--- config.mk ---
export PLATFORM = ihp-sg13g2
export DESIGN_NAME = dbf_fine_apod
export DESIGN_NICKNAME = d
export VERILOG_FILES = /design/src/rtl/dbf_fine_apod.sv
export SDC_FILE = /design/constraint.sdc
export NUM_CORES = 2
export LEC_CHECK = 0
export CAP_MARGIN = 10
export CORE_UTILIZATION = 60
export CTS_CLUSTER_DIAMETER = 60
export CTS_CLUSTER_SIZE = 8
export DETAILED_ROUTE_END_ITERATION = 16
export DONT_BUFFER_PORTS = 1
export GPL_TIMING_DRIVEN = 0
export HOLD_SLACK_MARGIN = 0.02
export PLACE_DENSITY_LB_ADDON = 0.25
export SLEW_MARGIN = 40
export SYNTH_ARGS = -nofsm -noshare
export SYNTH_HDL_FRONTEND = slang
export SYNTH_SLANG_ARGS = --single-unit
--- constraint.sdc ---
create_clock -name clk -period 9.85 [get_ports clk]
set_input_delay 0.985 -clock clk [delete_from_list [all_inputs] [get_ports clk]]
set_output_delay 0.985 -clock clk [all_outputs]
set_load 0.02 [all_outputs]
--- src/rtl/dbf_fine_apod.sv ---
// ---------------------------------------------------------------------------
// dbf_fine_apod
// Per-channel digital beamformer stage that sits behind the coarse-delay
// block. Each accepted sample is linearly interpolated with the previous
// accepted sample using a fractional delay looked up per focal zone, then
// weighted by the apodisation coefficient and passed to the beam summer.
//
// Ports:
//   clk            system clock
//   rst_n          synchronous reset, active HIGH despite the name
//   start          receive window active; dropping it flushes the channel
//   tx_en          transmit active, input samples are ignored while high
//   fine_din       signed coarse-delayed sample
//   fine_din_valid qualifier for fine_din
//   apo_din        signed apodisation weight taken with the accepted sample
//   lut_addr       fine-delay LUT write address
//   lut_wdata      fraction written into the LUT
//   lut_we         LUT write enable (allowed at any time)
//   dout           signed interpolated and apodised sample, zero when idle
//   dout_valid     qualifier for dout, three cycles after the accepted sample
// ---------------------------------------------------------------------------
module dbf_fine_apod #(
    parameter int INPUT_WD = 14,
    parameter int FRAC_WD  = 4,
    parameter int APO_WD   = 16,
    parameter int ADDR_WD  = 8,
    parameter int ZONE_LEN = 64,
    parameter int OUT_WD   = 32
) (
    input  logic                       clk,
    input  logic                       rst_n,
    input  logic                       start,
    input  logic                       tx_en,
    input  logic signed [INPUT_WD-1:0] fine_din,
    input  logic                       fine_din_valid,
    input  logic signed [APO_WD-1:0]   apo_din,
    input  logic [ADDR_WD-1:0]         lut_addr,
    input  logic [FRAC_WD-1:0]         lut_wdata,
    input  logic                       lut_we,
    output logic signed [OUT_WD-1:0]   dout,
    output logic                       dout_valid
);

    localparam int DEPTH    = 1 << ADDR_WD;
    localparam int DIFF_WD  = INPUT_WD + 1;
    localparam int PROD_WD  = DIFF_WD + FRAC_WD + 1;
    localparam int MUL_WD   = DIFF_WD + APO_WD;
    localparam int CNT_WD   = (ZONE_LEN > 1) ? $clog2(ZONE_LEN) : 1;
    localparam logic [CNT_WD-1:0] CNT_LAST = CNT_WD'(ZONE_LEN - 1);

    typedef enum logic [1:0] {
        IDLE,
        PRIME,
        RUN
    } state_t;

    state_t                     state_q, state_d;
    logic signed [INPUT_WD-1:0] x_prev_q, x_prev_d;
    logic [CNT_WD-1:0]          zone_cnt_q, zone_cnt_d;
    logic [ADDR_WD-1:0]         zone_addr_q, zone_addr_d;

    logic                       s1_valid_q, s1_valid_d;
    logic signed [INPUT_WD-1:0] s1_x_q, s1_x_d;
    logic signed [DIFF_WD-1:0]  s1_diff_q, s1_diff_d;
    logic [FRAC_WD-1:0]         s1_frac_q, s1_frac_d;
    logic signed [APO_WD-1:0]   s1_apo_q, s1_apo_d;

    logic                       s2_valid_q, s2_valid_d;
    logic signed [DIFF_WD-1:0]  s2_interp_q, s2_interp_d;
    logic signed [APO_WD-1:0]   s2_apo_q, s2_apo_d;

    logic                       dout_valid_q, dout_valid_d;
    logic signed [OUT_WD-1:0]   dout_q, dout_d;

    logic [FRAC_WD-1:0]         lut_q [DEPTH];
    logic [FRAC_WD-1:0]         lut_d [DEPTH];

    logic                       acc;
    logic [FRAC_WD-1:0]         frac_rd;
    logic signed [DIFF_WD-1:0]  diff_calc;
    logic signed [PROD_WD-1:0]  diff_ext;
    logic signed [PROD_WD-1:0]  frac_ext;
    logic signed [PROD_WD-1:0]  prod;
    logic signed [PROD_WD-1:0]  prod_shift;
    logic signed [DIFF_WD-1:0]  interp_calc;
    logic signed [MUL_WD-1:0]   interp_ext;
    logic signed [MUL_WD-1:0]   apo_ext;
    logic signed [MUL_WD-1:0]   mul_full;

    // LUT write port; the register array is deliberately left out of reset
    always_comb begin
        lut_d = lut_q;
        if (lut_we) begin
            lut_d[lut_addr] = lut_wdata;
        end
    end

    always_ff @(posedge clk) begin
        lut_q <= lut_d;
    end

    // Datapath arithmetic. The fraction is zero-extended so the multiply
    // stays signed; the arithmetic shift floors toward minus infinity, and
    // the interpolated value always lies between the two samples so the
    // low DIFF_WD bits hold it exactly.
    always_comb begin
        acc         = start & ~tx_en & fine_din_valid;
        frac_rd     = lut_q[zone_addr_q];
        diff_calc   = {x_prev_q[INPUT_WD-1], x_prev_q} - {fine_din[INPUT_WD-1], fine_din};
        diff_ext    = {{(FRAC_WD + 1){s1_diff_q[DIFF_WD-1]}}, s1_diff_q};
        frac_ext    = {{(DIFF_WD + 1){1'b0}}, s1_frac_q};
        prod        = diff_ext * frac_ext;
        prod_shift  = prod >>> FRAC_WD;
        interp_calc = prod_shift[DIFF_WD-1:0] + {s1_x_q[INPUT_WD-1], s1_x_q};
        interp_ext  = {{APO_WD{s2_interp_q[DIFF_WD-1]}}, s2_interp_q};
        apo_ext     = {{DIFF_WD{s2_apo_q[APO_WD-1]}}, s2_apo_q};
        mul_full    = interp_ext * apo_ext;
    end

    // Control and pipeline next-state. The zone counter advances on every
    // accepted sample (the primed one included) and bumps the zone address
    // on wrap, so sample k reads the fraction of zone k / ZONE_LEN. Dropping
    // start overrides everything and flushes the in-flight samples.
    always_comb begin
        state_d      = state_q;
        x_prev_d     = x_prev_q;
        zone_cnt_d   = zone_cnt_q;
        zone_addr_d  = zone_addr_q;
        s1_valid_d   = 1'b0;
        s1_x_d       = s1_x_q;
        s1_diff_d    = s1_diff_q;
        s1_frac_d    = s1_frac_q;
        s1_apo_d     = s1_apo_q;
        s2_valid_d   = s1_valid_q;
        s2_interp_d  = interp_calc;
        s2_apo_d     = s1_apo_q;
        dout_valid_d = s2_valid_q;
        dout_d       = s2_valid_q ? OUT_WD'(mul_full) : '0;

        case (state_q)
            IDLE: begin
                if (start) begin
                    state_d = PRIME;
                end
            end
            PRIME: begin
                if (acc) begin
                    x_prev_d   = fine_din;
                    zone_cnt_d = zone_cnt_q + 1'b1;
                    if (zone_cnt_q == CNT_LAST) begin
                        zone_addr_d = zone_addr_q + 1'b1;
                    end
                    state_d = RUN;
                end
            end
            RUN: begin
                if (acc) begin
                    s1_valid_d = 1'b1;
                    s1_x_d     = fine_din;
                    s1_diff_d  = diff_calc;
                    s1_frac_d  = frac_rd;
                    s1_apo_d   = apo_din;
                    x_prev_d   = fine_din;
                    zone_cnt_d = zone_cnt_q + 1'b1;
                    if (zone_cnt_q == CNT_LAST) begin
                        zone_addr_d = zone_addr_q + 1'b1;
                    end
                end
            end
            default: begin
                state_d = IDLE;
            end
        endcase

        if (!start) begin
            state_d      = IDLE;
            zone_cnt_d   = '0;
            zone_addr_d  = '0;
            s1_valid_d   = 1'b0;
            s2_valid_d   = 1'b0;
            dout_valid_d = 1'b0;
            dout_d       = '0;
        end
    end

    always_ff @(posedge clk) begin
        if (rst_n) begin
            state_q      <= IDLE;
            x_prev_q     <= '0;
            zone_cnt_q   <= '0;
            zone_addr_q  <= '0;
            s1_valid_q   <= 1'b0;
            s1_x_q       <= '0;
            s1_diff_q    <= '0;
            s1_frac_q    <= '0;
            s1_apo_q     <= '0;
            s2_valid_q   <= 1'b0;
            s2_interp_q  <= '0;
            s2_apo_q     <= '0;
            dout_valid_q <= 1'b0;
            dout_q       <= '0;
        end else begin
            state_q      <= state_d;
            x_prev_q     <= x_prev_d;
            zone_cnt_q   <= zone_cnt_d;
            zone_addr_q  <= zone_addr_d;
            s1_valid_q   <= s1_valid_d;
            s1_x_q       <= s1_x_d;
            s1_diff_q    <= s1_diff_d;
            s1_frac_q    <= s1_frac_d;
            s1_apo_q     <= s1_apo_d;
            s2_valid_q   <= s2_valid_d;
            s2_interp_q  <= s2_interp_d;
            s2_apo_q     <= s2_apo_d;
            dout_valid_q <= dout_valid_d;
            dout_q       <= dout_d;
        end
    end

    assign dout       = dout_q;
    assign dout_valid = dout_valid_q;

endmodule

== Word level (Yosys, flattened, before mapping) ==
Index checks and enable logic that the tools add are counted.

* Add/sub/neg operators: 4
* Multiply operators: 2
* Order comparisons: 3
* Eq/ne operators: 4
* Multiplexer cells: 9
* Bitwise operators: 8
* Reductions and logical operators: 10

{| class="wikitable"
|+ Operator list
! kind !! number
|-
| $bwmux W1024 || 1
|-
| $bmux W4 S8 || 1
|-
| $demux W4 S8 || 1
|-
| $mul A15 B16 Y31 || 1
|-
| $mul A15 B5 Y19 || 1
|-
| $ge A9 B9 Y1 const B || 2
|-
| $not A8 Y9 || 2
|-
| $add A15 B15 Y15 || 1
|-
| $sub A14 B14 Y15 || 1
|-
| $mux W4 || 3
|-
| $lt A9 B1 Y1 const B || 1
|-
| $add A8 B1 Y8 const B || 1
|-
| $add A6 B1 Y6 const B || 1
|-
| $eq A6 B6 Y1 const B || 1
|-
| $pmux W2 S3 || 1
|-
| $reduce_and A2 Y1 || 3
|-
| $reduce_or A3 Y1 || 2
|-
| $not A1 Y1 || 4
|-
| $reduce_or A2 Y1 || 2
|-
| $reduce_and A3 Y1 || 1
|-
| $and A1 B1 Y1 || 2
|-
| $eq A2 B1 Y1 const B || 1
|-
| $eq A2 B2 Y1 const B || 1
|-
| $logic_not A2 Y1 || 1
|-
| 4 further kinds || 4
|}

* Register bits after elaboration: 1168
* Output and inout port bits: 33
* Word-level logic and storage cells: 310

== Longest topological paths before layout ==
* Word-level depth: 6
* Mapped depth: 33

== Worst setup path after synthesis ==
OpenSTA, ideal clock, no wires.

* Kind: register to register
* Start point: register s1_diff_q[2]
* End point: register s2_interp_q[14]
* Arrival time: 3.597 ns
* Slack: 6.130 ns
* Stages on the path, launching flop included: 33
* Path buffers: 8
* Period minus slack after synthesis: 3.720 ns
* Cells stage by stage: dfrbpq_1 > buf_8 > buf_16 > and2_2 > buf_8 > mux2_1 > a221oi_1 > a21oi_2 > o21ai_1 > buf_8 > nand3_1 > a22oi_1 > nand3_1 > buf_2 > a221oi_1 > o21ai_1 > buf_4 > xnor2_1 > buf_4 > nor4_1 > o21ai_1 > a221oi_1 > o21ai_1 > buf_4 > a221oi_1 > or3_1 > and2_1 > o21ai_1 > o21ai_1 > nand2_2 > mux2_1 > xnor2_1 > nor2_2

* Longest elaborated chain between the ends: 2

{| class="wikitable"
|+ RTL lines
! element !! RTL line !! source
|-
| from (decl) || 64 || <nowiki>logic signed [DIFF_WD-1:0] s1_diff_q, s1_diff_d;</nowiki>
|-
| from (signal assigned) || 209 || <nowiki>s1_diff_q <= s1_diff_d;</nowiki>
|-
| $mul A15 B5 Y19 || 112 || <nowiki>prod = diff_ext * frac_ext;</nowiki>
|-
| $add A15 B15 Y15 || 114 || <nowiki>interp_calc = prod_shift[DIFF_WD-1:0] + {s1_x_q[INPUT_WD-1], s1_x_q};</nowiki>
|-
| to (signal assigned) || 213 || <nowiki>s2_interp_q <= s2_interp_d;</nowiki>
|-
| to (decl) || 69 || <nowiki>logic signed [DIFF_WD-1:0] s2_interp_q, s2_interp_d;</nowiki>
|}

No other way between the ends.
A chain may end at the register's enable or synchronous reset.

== Worst setup path in the final report ==
* Start point: register s2_apo_q[0]
* End point: register dout_q[28] (netlist: dout[28])

* Longest elaborated chain between the ends: 1

{| class="wikitable"
|+ RTL lines
! element !! RTL line !! source
|-
| from (decl) || 70 || <nowiki>logic signed [APO_WD-1:0] s2_apo_q, s2_apo_d;</nowiki>
|-
| from (signal assigned) || 214 || <nowiki>s2_apo_q <= s2_apo_d;</nowiki>
|-
| $mul A15 B16 Y31 || 117 || <nowiki>mul_full = interp_ext * apo_ext;</nowiki>
|-
| to (signal assigned) || 216 || <nowiki>dout_q <= dout_d;</nowiki>
|-
| to (decl) || 73 || <nowiki>logic signed [OUT_WD-1:0] dout_q, dout_d;</nowiki>
|}

No other way between the ends.

==> flow_metrics.py <==
metrics = {
    "status": {
        "violations": "max-fanout violations",
        "status": "finished, violations left",
    },
    "pwr": {
        "p_leak_nw": 4800,
        "p_per_area_nw_per_um2": 81.2,
        "ir_worst_vdd_mv": 5.02,
    },
    "final_layout": {
        "most-common-layout-cells": "dfrbpq_1 (1168), tiehi (1168), mux2_1 (1050), buf_1 (841), nand2_1 (650)",
        "multi_input_area_sq_um": 62100,
        "drive_above_1_share": 0.0465,
        "register_area_sq_um": 57200,
        "area.growth.synth_to_final_pct": 16.7,
        "stdcell_count": 8092,
        "nFillCells": 8730,
        "final_net_count": 8107,
    },
    "yosys": {
        "syn-instance-count": 6333,
        "synth_cell_types": 42,
        "avgSynthCellArea_sq_um": 19.8,
        "ys_ff_latch": 1168,
        "ys_seq_area_frac": 0.457,
        "synth-main-ff-cell": "dfrbpq_1",
        "netlist_area_sq_um": 125000,
        "ys_warn_count": 1,
    },
    "global_routing": {
        "grt_pass1_wl_microns": 433000,
        "grt_use_total": 0.159,
        "antenna_found_initial": 1,
        "grt_start_max_net_pins": 17,
        "grt_overflow_total": 0,
        "grt_pass1_vias": 52100,
    },
    "floorplan": {
        "start_util": 0.605,
        "die_area_sq_um": 242000,
        "tapCellCount": 0,
        "die_x_microns": 492,
        "ios": 81,
        "num_rows": 120,
        "core_sq_um": 207000,
        "fp.dieH_microns": 492,
    },
    "clock_tree": {
        "numCtsBuffers": 205,
        "cts_sinks": 1168,
        "clk_pin_slew_ps": 20,
        "cts_repair_resize_count": 0,
        "root_buffer": "buf_16",
        "cts_buffer_depth": 4,
        "postCtsSetupBuffers": 0,
        "cts_tree": "built",
        "htree_num_levels": 5,
        "postCtsHoldBufs": 0,
        "clkLatencyLatePin_ps": 430,
    },
    "timing": {
        "tightestPinTransition_ps": 938,
        "fmax_mhz": 197,
        "period_minus_slack_ps": 5070,
        "setup_tns_ps": 0,
        "rsz0062_at_grt": "false",
        "slew_headroom": 0.626,
        "hold_violations": 0,
        "timing.final.crit_share": 0.514,
        "slew_viol_final": 0,
        "clock_skew_ps": 16.4,
        "fanout_violations": 2,
        "setup_violations": 0,
    },
    "placed_design": {
        "post-place-cells": 7851,
        "gp_routability_congestion": 0.508,
        "port_buffers": 0,
        "dp.final_hpwl_microns": 241000,
    },
    "worst_setup_path": {
        "critical_path_required_ps": 10140,
        "ff2ff_setup_slack_ps": 4780,
        "arrival_ps": 5360,
        "slowest_stage": "nand4_1",
        "worst_path_largest_cell_delay_ps": 270,
        "cp_num_buf_inv": 9,
        "rr_startpoint": "s2_apo_q[0]$_SDFF_PP0_",
        "path_common_cell": "xnor2_1",
        "cp_max_fo": 8,
        "r2r-end": "dout[28]$_SDFF_PP0_",
        "r2r_cells": 31,
        "endpoint_kind": "flop",
        "path_class": "flop to flop",
        "path_delay_family": "simple AND/OR/NAND/NOR gates",
        "startpoint_type": "flop",
    },
    "hold_path": {
        "min_path_cells": 1,
        "worst_hold_path.endpoint": "s2_valid_q$_SDFF_PP0_",
        "hp-start": "s1_valid_q$_SDFF_PP0_",
        "min_path_type": "flop to flop",
    },
    "route": {
        "drt-total-wl_microns": 306000,
        "detail-route-antenna-nets": 0,
        "dr_total_vias": 53900,
        "drt_iter0_drc": 4549,
        "firstDrtPassIters": 5,
        "drc": 0,
        "drt-wirelength-per-cell_microns": 37.8,
        "vias_per_cell": 6.66,
    },
    "job": {
        "cap_violations": 0,
    },
}
worst max-delay path by stage:
stage,start,end,cells past startpoint
CTS,s2_apo_q[0]$_SDFF_PP0_,dout[28]$_SDFF_PP0_,31
global placement,s2_apo_q[12]$_SDFF_PP0_,dout[29]$_SDFF_PP0_,26
global route,s2_apo_q[0]$_SDFF_PP0_,dout[28]$_SDFF_PP0_,31
floorplan,s1_diff_q[2]$_SDFFE_PP0P_,s2_interp_q[14]$_SDFF_PP0_,32
detailed placement,s2_interp_q[6]$_SDFF_PP0_,dout[28]$_SDFF_PP0_,30
finish,s2_apo_q[0]$_SDFF_PP0_,dout[28]$_SDFF_PP0_,31
routing by layer:
layer	routed length, microns	vias up	part of all wire	GRT usage
Metal5	1900	-	0.0062	0.00225
Metal4	35600	132	0.12	0.0401
Metal3	120000	2785	0.39	0.225
Metal2	149000	25300	0.49	0.388
Metal1	-	25600	-	-
stage by stage:
step	total power, mW	hold slack [ps]	worst slack (ps)	cell area [sq um]	utilization
global route	12.1	265	4350	146000	0.706
global placement	7.14	245	5460	134000	0.646
CTS	11.8	255	4810	146000	0.706
finish	11.9	254	4780	146000	0.706
floorplan	7.05	244	6130	134000	-
detailed placement	7.17	248	4840	136000	0.658
kinds of logic after synthesis:
| family | after synthesis | share of synthesized area |
|---|---|---|
| AOI/OAI and AO/OA | 702 | 0.0559 |
| xor gates and xnor gates | 609 | 0.0706 |
| buffers and inverters | 708 | 0.0474 |
| DFF | 1168 | 0.457 |
| muxes | 1387 | 0.255 |
| other | 1 | 0.0000580 |
| and+or+nand+nor | 1758 | 0.114 |
area by class of cell:
cell class              instances  area share
diodes                          2   0.0000745
plain buffers                 615      0.0371
clock buffers                 215      0.0663
clock inverters                23     0.00114
inverters                      93     0.00350
multi-input cells            4456       0.425
flip-flops and latches       1168       0.392
tie cells                    1168      0.0580
repair buffers                352      0.0175
Yosys cell counts (2+ instances only):
| master | instances | area share |
|---|---|---|
| dfrbpq_1 | 1168 | 0.46 |
| buf_2 | 55 | 0.0040 |
| and4_1 | 8 | 0.00093 |
| or3_1 | 12 | 0.0012 |
| nand2b_1 | 87 | 0.0063 |
| nand2_1 | 650 | 0.038 |
| buf_8 | 34 | 0.0064 |
| a21o_1 | 76 | 0.0077 |
| nand4_1 | 49 | 0.0043 |
| inv_1 | 90 | 0.0039 |
| inv_2 | 3 | 0.00017 |
| xor2_1 | 156 | 0.018 |
| nor3_1 | 47 | 0.0034 |
| a221oi_1 | 42 | 0.0049 |
| nor2_1 | 483 | 0.028 |
| buf_1 | 489 | 0.028 |
| a22oi_1 | 67 | 0.0058 |
| a21oi_1 | 224 | 0.016 |
| xnor2_1 | 453 | 0.053 |
| o21ai_1 | 291 | 0.021 |
| nand3_1 | 72 | 0.0052 |
| or4_2 | 2 | 0.00026 |
| a21oi_2 | 2 | 0.00023 |
| or4_1 | 8 | 0.00093 |
| mux4_1 | 337 | 0.10 |
| mux2_1 | 1050 | 0.15 |
| nor4_1 | 15 | 0.0013 |
| and2_1 | 114 | 0.0083 |
| nand3b_1 | 13 | 0.0013 |
| nor2b_1 | 86 | 0.0062 |
| or2_1 | 78 | 0.0057 |
| nor3_2 | 3 | 0.00039 |
| and3_1 | 19 | 0.0019 |
| nand2_2 | 7 | 0.00061 |
| buf_4 | 36 | 0.0042 |
registers in the layout (all words and copies together) (netlist names), 14 cells and up:
signal and cells:
s1_x_q 14, s1_diff_q 15, s1_apo_q 16, s2_apo_q 16
dout 31, x_prev_q 14, lut_q 1024, s2_interp_q 15
report_power, final:
part	internal, mW	switching (mW)
sequential	6.70	0.0727
combinational	0.165	0.216
clock	3.16	1.55
No activity file was read; power rests on OpenSTA's default activity.
